<file path="src/rtl/pc_sequencer.sv">
// Program-counter unit: next-PC select (seq/jump/branch/call/ret) with a return-address stack.
// Latency 1 cycle select->PC; stall holds all state and drops redirect.
module pc_sequencer #(
    parameter int WIDTH       = 16,
    parameter int STACK_DEPTH = 4,
    parameter int RESET_PC    = 0,
    parameter int INC         = 1
) (
    input  logic             clk,
    input  logic             reset,
    input  logic             stall,
    input  logic [2:0]       select,
    input  logic [WIDTH-1:0] jumpAddr,
    input  logic [WIDTH-1:0] offset,
    input  logic             cond,
    output logic [WIDTH-1:0] PC,
    output logic             redirect,
    output logic             stack_full,
    output logic             stack_empty,
    output logic             stack_err
);

    localparam int SPW  = $clog2(STACK_DEPTH + 1);
    localparam int IDXW = $clog2(STACK_DEPTH);

    typedef enum logic [2:0] {
        SEL_SEQ    = 3'b000,
        SEL_JUMP   = 3'b001,
        SEL_BRANCH = 3'b010,
        SEL_CALL   = 3'b011,
        SEL_RET    = 3'b100
    } sel_e;

    logic [WIDTH-1:0] pc_q, pc_d;
    logic [SPW-1:0]   sp_q, sp_d;
    logic             redirect_q, redirect_d;
    logic             stack_err_q, stack_err_d;
    logic [WIDTH-1:0] stack_q [STACK_DEPTH];

    logic [WIDTH-1:0] seq_pc;
    logic [IDXW-1:0]  push_idx, pop_idx;
    logic             push_en;
    logic             full, empty;

    assign full     = (sp_q == SPW'(STACK_DEPTH));
    assign empty    = (sp_q == '0);
    assign seq_pc   = pc_q + WIDTH'(INC);
    assign push_idx = IDXW'(sp_q);
    assign pop_idx  = IDXW'(sp_q - SPW'(1));

    always_comb begin
        pc_d        = pc_q;
        sp_d        = sp_q;
        redirect_d  = 1'b0;
        stack_err_d = stack_err_q;
        push_en     = 1'b0;
        if (!stall) begin
            pc_d = seq_pc;
            case (select)
                SEL_JUMP: begin
                    pc_d       = jumpAddr;
                    redirect_d = 1'b1;
                end
                SEL_BRANCH: begin
                    if (cond) begin
                        pc_d       = pc_q + offset;
                        redirect_d = 1'b1;
                    end
                end
                SEL_CALL: begin
                    if (!full) begin
                        push_en    = 1'b1;
                        sp_d       = sp_q + SPW'(1);
                        pc_d       = jumpAddr;
                        redirect_d = 1'b1;
                    end else begin
                        stack_err_d = 1'b1;
                    end
                end
                SEL_RET: begin
                    if (!empty) begin
                        sp_d       = sp_q - SPW'(1);
                        pc_d       = stack_q[pop_idx];
                        redirect_d = 1'b1;
                    end else begin
                        stack_err_d = 1'b1;
                    end
                end
                default: ;
            endcase
        end
    end

    always_ff @(posedge clk) begin
        if (reset) begin
            pc_q        <= WIDTH'(RESET_PC);
            sp_q        <= '0;
            redirect_q  <= 1'b0;
            stack_err_q <= 1'b0;
        end else begin
            pc_q        <= pc_d;
            sp_q        <= sp_d;
            redirect_q  <= redirect_d;
            stack_err_q <= stack_err_d;
        end
    end

    // Stack storage carries no reset; sp alone defines which entries are live.
    always_ff @(posedge clk) begin
        if (push_en && !reset) begin
            stack_q[push_idx] <= seq_pc;
        end
    end

    assign PC          = pc_q;
    assign redirect    = redirect_q;
    assign stack_full  = full;
    assign stack_empty = empty;
    assign stack_err   = stack_err_q;

endmodule

</file>
<file path="config.mk">
export PLATFORM = ihp-sg13g2
export DESIGN_NAME = pc_sequencer
export DESIGN_NICKNAME = d
export VERILOG_FILES = /design/src/rtl/pc_sequencer.sv
export SDC_FILE = /design/constraint.sdc
export NUM_CORES = 1
export LEC_CHECK = 0
export ABC_AREA = 1
export CORE_MARGIN = 20
export CORE_UTILIZATION = 45
export DETAILED_ROUTE_END_ITERATION = 12
export DONT_BUFFER_PORTS = 1
export PLACE_DENSITY = 0.7
export SLEW_MARGIN = 20
export SYNTH_ARGS = -nofsm -noshare
export SYNTH_HDL_FRONTEND = slang
export SYNTH_SLANG_ARGS = --single-unit
</file>
<file path="constraint.sdc">
create_clock -name clk -period 2.9 [get_ports clk]
set_input_delay 0.58 -clock clk [delete_from_list [all_inputs] [get_ports clk]]
set_output_delay 0.58 -clock clk [all_outputs]
set_load 0.005 [all_outputs]
</file>
# Word level (Yosys, flattened, before mapping)
# Memory sizes are Yosys's and may differ from the RTL's.
# Cells that the tools add are included.
# word_totals
regBits,21
mem_count,1
wordCells,44
ramBits,64
# op_classes
n_bitwise,1
eq_ne,9
mux,18
reduce_logical,7
add_sub_neg,4
# mem_list
name,depth,width,read_ports,rd_ports_with_merged_regs,write_ports,line,text
stack_q,4,16,1,0,1,38,logic [WIDTH-1:0] stack_q [STACK_DEPTH];
# op_table
operator,count
16-bit one-hot mux with 4 select lines,1
16-bit 2-to-1 mux,3
16-bit by 1-bit adder with 16-bit output (second input constant),1
16-bit adder,1
1-bit 2-to-1 mux,9
2-bit != test (second input constant),4
4-bit AND reduction,2
3-bit by 2-bit == test with 1-bit output (second input constant),2
3-bit == test (second input constant),2
3-bit 2-to-1 mux,2
3-bit one-hot mux with 2 select lines,1
1-bit one-hot mux with 4 select lines,1
3-bit by 1-bit adder with 3-bit output (second input constant),1
3-bit by 1-bit == test with 1-bit output (second input constant),1
3-bit logical NOT,1
3-bit by 1-bit subtractor with 3-bit output (second input constant),1
1-bit one-hot mux with 2 select lines,1
2-bit nonzero test,1
2-bit OR reduction,1
1-bit logical AND,1
1-bit logical NOT,1
1-bit NOT,1

# Depth between registers and ports, before layout
# Gate-level depths: netlist of the first run.
# logic_depth
word_depth,7
depth_mapped,24

# Least setup slack after synthesis of the first run
# No wires, ideal clock.
# synth_path
kind,input to register
from,input port offset[0]
to,register pc_q[14] (netlist: PC[14])
cell_stages,22
t_required_ns,2.777
setup_ns,0.123
arrival_ns,1.855
slack_ns,0.922
cell_sequence,nand2_1 > o21ai_1 > nand2_1 > nand2_1 > nand2_1 > nand2_1 > nand2_1 > nand2_1 > nand3_1 > nand2_1 > nand3_1 > nand2_1 > nand3_1 > nand2_1 > nand2_1 > nand2_1 > nand2_1 > nor2_1 > nor2_1 > nand2_1 > nand2_1 > a21oi_1
# synth_via
elab_chain_cells,3
# synth_lines
element,line,text
from (decl),14,"input logic [WIDTH-1:0] offset,"
16-bit adder,66,pc_d = pc_q + offset;
16-bit 2-to-1 mux,65,if (cond) begin
16-bit one-hot mux with 4 select lines,59,case (select)
to (signal assigned),96,pc_q <= WIDTH'(RESET_PC);
to (signal assigned),101,pc_q <= pc_d;
to (decl),34,"logic [WIDTH-1:0] pc_q, pc_d;"
# Every way passes these cells.
# A chain may end at the register's enable or synchronous reset.

# Worst setup path after layout of the first run
# layout_path
from,register pc_q[1] (netlist: PC[1])
to,register pc_q[15] (netlist: PC[15])
# layout_via
elab_chain_cells,3
word_cells_on_any_way,6
classes_between,add/sub: 2; mux: 4
# layout_lines
element,line
16-bit by 1-bit adder with 16-bit output or 16-bit adder (tied branches),"47, 66"
"16-bit 2-to-1 mux, on equally long branches","81, 65, 71"
16-bit one-hot mux with 4 select lines (*),59
# Mark *: on every way between the ends. The rest lies on a longest branch, timed or not.

==> results of run 1 <==
==> kinds of logic after synthesis <==
kind of cell / count (synthesis) / synth area share
simple gates: 246 / 0.221
compound gates: 183 / 0.201
buf+inv: 94 / 0.0686
flops: 85 / 0.462
xor+xnor: 29 / 0.0467
other cells: 1 / 0.000805
==> flip-flops by register name (all words and copies together), names as in the netlist <==
name       flops
redirect       1
stack_q       64
sp_q           3
stack_err      1
PC            16
==> worst paths after layout <==
path | to | slack, ns | cells after the start
setup / recovery | PC[15] | 0.76 | 22
hold / removal | stack_q[0][13] | 0.30 | 2
setup reg to reg | PC[15] | 0.76 | 22
hold reg to reg | stack_q[0][13] | 0.30 | 2
==> tightest hold or removal path, delay by kind of cell, from the launching register on <==
| family | cells | cell delay [ns] |
|---|---|---|
| AOI/OAI and AO/OA | 1 | 0.03 |
| DFF | 1 | 0.18 |
| and+or+nand+nor | 1 | 0.06 |
==> Yosys cell counts, drive strengths merged (11+ instances only) <==
cell type  number
a21oi         107
a221oi         16
a22oi          31
buf            32
dfrbpq         85
inv            62
nand2          70
nand2b         11
nor2          113
nor2b          18
nor4           13
o21ai          26
xnor2          21
==> per-stage QoR <==
stage	hold WS (ns)	instance area (um^2)
final	0.303	10400
after global routing	0.310	10400
after CTS	0.305	10400
after detailed placement	0.294	9640
after global placement	0.292	9640
after floorplan	0.282	9630
==> report_power, final <==
group          internal [mW]  switching (mW)
logic                  0.108           0.182
clock network          0.836           0.378
registers               1.79          0.0594
==> metal layers <==
layer	vias up	routed length [um]
Metal1	2353	-
Metal2	2120	9460
Metal3	89	8410
Metal4	0	472
Metal5	-	0
==> final cells by class <==
type / count / area, um^2 / share of cell area
multi-input combinational: 458 / 4230 / 0.405
sequential: 85 / 4160 / 0.399
clock buffer: 17 / 749 / 0.0717
tie: 85 / 617 / 0.0590
inverter: 62 / 348 / 0.0333
timing repair buffer: 38 / 283 / 0.0271
clock inverter: 11 / 59.9 / 0.00573
==> metrics.md, run 1 <==
| Metric | Value |
|---|---|
| Synth unique cells | 27 |
| Max Slew Vio Count | 0 |
| Slew Limit Headroom | 0.825 |
| Post-CTS setup buffers | 0 |
| Violated checks | max-fanout violations |
| Leading area contributor after synthesis | dfrbpq_1 |
| Worst hold path class | reg2reg |
| Vias in the first global route | 4558 |
| Die ar. | 33000 um^2 |
| GP Congestion | 0.501 |
| Synth Area per Inst | 14.1 um^2 |
| P_leak | 597 nW |
| Post-layout minimum cycle time | 2.14 ns |
| Slew at the pin closest to its max-slew limit | 0.439 ns |
| Crit end category | flop |
| Fin. Hold Viols | 0 |
| TAP cells | 0 |
| Clock Root Buffer | buf_8 |
| IO Port Bufs | 0 |
| # IOs | 59 |
| Pre-CTS WS | 0.613 ns |
| Crit-path max cell delay | 0.28 ns |
| Final ANT Viol Nets | 0 |
| Crit path launch | PC[1] |
| Starting Density | 0.470 |
| Initial antenna violation count | 0 |
| Register area share after synthesis | 0.462 |
| Vias | 4562 |
| Global-route wire length before repair | 29.0 mm |
| Htree depth | 4 |
| Largest net degree at the start of global routing | 31 |
| CP bufs+invs | 6 |
| Drt total wl | 18.3 mm |
| Core Rows | 36 |
| GRT busiest layer | Metal2 |
| Data required, critical path | 3.07 ns |
| Fillers | 1094 |
| Startpoint Class | flop |
| Wirelength per Cell | 24.3 um |
| Drc violations | 0 |
| Metal4 global-route usage | 0 |
| Hold Buf Count CTS | 0 |
| TritonCTS clock tree | built |
| Antenna Cells | 0 |
| Synth top area share | 0.462 |
| Post_cts resized | 0 |
| HPWL Detailed | 14.4 mm |
| PnR worst setup slack | 0.760 ns |
| Inst Count DP | 728 |
| Global route overflow | 0 |
| Die height | 182 um |
| Pre-antenna DRT Iters | 4 |
| HP Start | stack_q[0][13] |
| Synthesized cell area | 9020 um^2 |
| Initial drt markers | 258 |
| Yosys warning total | 1 |
| Final period util | 0.738 |
| Main synth FF type | dfrbpq_1 |
| Final setup fails | 0 |
| Gate Count Post-Synth | 638 |
| Metal2 Resource Use GR | 0.186 |
| Commonest non-fill, non-tap cell in the layout | a21oi_1 |
| Die width | 182 um |
| Worst EP arrival | 2.31 ns |
| Via/cell ratio | 6.03 |
| Core Box Area | 19200 um^2 |
| Core Util, Final | 0.544 |
| Slowest stage cell, crit path | dfrbpq_1 |
| GRT Total Usage | 0.0760 |
| Synth-to-Final Area Change | 15.9% |
| RSZ-0062 raised after global routing | false |
| CTS clk-pin slew, worst paths | 0.03 ns |
| # nets final | 786 |
| Cell family with the largest share of critical-path delay | simple AND/OR/NAND/NOR gates |
| Setup CP Type | reg2reg |
| Post-synthesis register bit count | 85 |
| Maxcap violations | 0 |
| Commonest cells after routing, fill and taps aside | a21oi_1, nor2_1, dfrbpq_1, tiehi |
| Pwr Density | 321 nW/um^2 |
| Clock Skews | 0.00711 ns |
| Fmax | 467 MHz |
| Clock latency on the worst-skew pair | 0.30 ns |
| Bufs on Longest Clock Path | 2 |
| Total negative slack | 0 ns |
| Critical path fanouts, max | 6 |
| Sink Count | 85 |
| CP Cell Sequence | nand2_2 > nor3_2 > nand2_2 > nor2_2 > inv_2 > nor2_2 > inv_2 > nor2_2 > inv_2 > nor2_2 > inv_2 > nor3_2 > nand2_2 > nor2_2 > inv_2 > nor2_2 > nand2_1 > xnor2_1 > inv_2 > a21oi_1 > nand2_1 > a21oi_1 |
| Max-fanout violation count | 1 |
| Number of CTS-inserted buffers | 17 |
| Outcome | finished, violations left |
| Pwr Total | 3.35 mW |
| Launching point of the worst reg2reg path | PC[1] |
| Share of layout cells above drive strength 1 | 0.0489 |
| GR Util Metal3 | 0.125 |
| VDD IR max | 0.00780 V |
| Synth top area cells | dfrbpq_1, a21oi_1, nor2_1 |
| Fin cells | 756 |
(Power assumes the default switching activity.)
==> run 2: changes to the inputs <==
clock period = 2.23 ns   (was 2.9 ns; I/O delays follow)
==> metrics.md, run 2 (same netlist as run 1, synthesis figures left out) <==
| Metric | Value |
|---|---|
| Outcome | finished, violations left |
| Violated checks | max-fanout violations |
| Maxcap violations | 0 (unchanged) |
| Top reg by flops | stack_q |
| Final instance area | 10500 um^2 (+0.61%) |
| Die ar. | 33000 um^2 (unchanged) |
| RSZ-0062 raised after global routing | false |
| Critical path fanouts, max | 5 (-1) |
| DP Area | 9700 um^2 (+0.62%) |
| Global route overflow | 0 (unchanged) |
| Core Rows | 36 (unchanged) |
| # IOs | 59 (unchanged) |
| GP Congestion | 0.498 (-0.72%) |
| Data required, critical path | 2.40 ns (-0.67 ns) |
| Pre-antenna DRT Iters | 4 (unchanged) |
| Drt total wl | 18.9 mm (+2.9%) |
| Metal4 Wirelength | 572 um (+21%) |
| Clock latency on the worst-skew pair | 0.29 ns (about the same) |
| Crit end category | flop |
| VDD IR max | 0.00535 V (-31%) |
| Metal2 Wirelength | 9.88 mm (+4.4%) |
| Core Box Area | 19200 um^2 (unchanged) |
| Post-layout minimum cycle time | 2.05 ns (-0.0883 ns) |
| Hold Buf Count CTS | 0 (unchanged) |
| Final ANT Viol Nets | 0 (unchanged) |
| WL Metal3 | 8.42 mm (+0.12%) |
| Largest net degree at the start of global routing | 31 (unchanged) |
| Slew Limit Headroom | 0.836 (+0.0109) |
| Sink Count | 85 (unchanged) |
| Via/cell ratio | 6.06 (+0.49%) |
| Initial drt markers | 279 (+8.1%) |
| Die height | 182 um (unchanged) |
| Final period util | 0.920 (+0.182) |
| Slowest stage cell, crit path | dfrbpq_1 |
| Bufs on Longest Clock Path | 2 (unchanged) |
| IO Port Bufs | 0 (unchanged) |
| P_leak | 599 nW (+0.23%) |
| Setup CP Type | reg2reg |
| GRT Total Usage | 0.0778 (+0.00180) |
| TAP cells | 0 (unchanged) |
| CP Cell Sequence | inv_1 > nor3_2 > nand2_2 > nor2_2 > inv_2 > nor2_2 > inv_2 > nor2_2 > inv_2 > nor2_2 > inv_2 > nor3_2 > nand2_2 > nor2_2 > inv_2 > nor2_2 > nand2_1 > xnor2_1 > inv_2 > a21oi_1 > nand2_1 > a21oi_1 |
| Htree depth | 4 (unchanged) |
| Initial antenna violation count | 0 (unchanged) |
| Fmax | 487 MHz (+4.3%) |
| Worst hold path class | in2reg |
| Startpoint Class | flop |
| Clock Skews | 0.00455 ns (-0.00256 ns) |
| Worst EP arrival | 2.22 ns (-0.09 ns) |
| Post-CTS setup buffers | 0 (unchanged) |
| CTS clk-pin slew, worst paths | 0.03 ns (about the same) |
| HPWL Detailed | 14.7 mm (+1.8%) |
| Global-route wire length before repair | 29.8 mm (+2.6%) |
| Number of flip-flops under the largest register name | 64 (unchanged) |
| Post_cts resized | 0 (unchanged) |
| Die width | 182 um (unchanged) |
| # nets final | 795 (+1.1%) |
| Vias | 4639 (+1.7%) |
| Commonest cells after routing, fill and taps aside | a21oi_1, nor2_1, tiehi |
| Final setup fails | 0 (unchanged) |
| Slew at the pin closest to its max-slew limit | 0.412 ns (-0.0273 ns) |
| Drc violations | 0 (unchanged) |
| Synth-to-Final Area Change | 16.6% |
| Commonest non-fill, non-tap cell in the layout | a21oi_1 |
| Total negative slack | 0 ns (unchanged) |
| Wirelength per Cell | 24.7 um (+1.7%) |
| Share of layout cells above drive strength 1 | 0.0510 (+0.00204) |
| Fin. Hold Viols | 0 (unchanged) |
| Crit-path max cell delay | 0.23 ns (-0.05 ns) |
| Vias in the first global route | 4576 (+0.39%) |
| Pwr Density | 416 nW/um^2 (+30%) |
| Antenna Cells | 0 (unchanged) |
| Clock Root Buffer | buf_8 |
| Max Slew Vio Count | 0 (unchanged) |
| TritonCTS clock tree | built |
| Number of CTS-inserted buffers | 17 (unchanged) |
| Starting Density | 0.470 (unchanged) |
| Max-fanout violation count | 1 (unchanged) |
run 2: cell count changes in the layout (fill, tap and decap cells not counted), sizes merged:
cell,change
buf,+9
run 2: through the flow:
| step | cells | hold WS (ns) | utilization | total power [mW] | worst slack, ns |
|---|---|---|---|---|---|
| 2_1_floorplan | 722 | 0.282 | - | 2.69 | 0.386 |
| 3_3_place_gp | 737 | 0.292 | 0.505 | 2.78 | 0.211 |
| 3_5_place_dp | 737 | 0.295 | 0.505 | 2.79 | 0.127 |
| 4_1_cts | 765 | 0.194 | 0.547 | 4.39 | 0.165 |
| 5_1_grt | 765 | 0.189 | 0.547 | 4.51 | 0.00957 |
| 6_report | 765 | 0.205 | 0.547 | 4.37 | 0.178 |
run 2: per-layer routing:
metal | global-route usage | vias to the layer above | part of all wire
Metal3 | 0.125 | 124 | 0.45
Metal2 | 0.194 | 2140 | 0.52
Metal4 | 0.000135 | 2 | 0.030
Metal5 | 0 | - | 0.00032
Metal1 | - | 2373 | -
run 2: worst max-delay path, delay by kind of cell (launching register included):
kind / cells / cell delay, ns
compound gates: 2 / 0.14
xor+xnor: 1 / 0.13
buf+inv: 7 / 0.37
flops: 1 / 0.23
simple gates: 12 / 1.06
run 2: area by class of cell:
cell class,count,area (um^2)
repair buffers,47,345
fillers,1060,8690
inverters,62,348
clock buffers,17,749
tie cells,85,617
flip-flops and latches,85,4170
multi-input cells,458,4230
clock inverters,11,59.9
run 2: where the power goes:
group	internal, mW	switching (mW)	total, mW
Sequential	2.32	0.0831	2.41
Combinational	0.142	0.238	0.380
Clock	1.09	0.492	1.58
Total	3.55	0.813	4.37
run 2: worst paths after layout:
| kind | from | cells after the start | end | slack, ns |
|---|---|---|---|---|
| worst max-delay path | PC[3] | 22 | PC[15] | 0.18 |
| worst max register to register | PC[3] | 22 | PC[15] | 0.18 |
| worst min register to register | stack_q[1][10] | 2 | stack_q[1][10] | 0.30 |
| worst min-delay path | reset | 1 | stack_err | 0.20 |
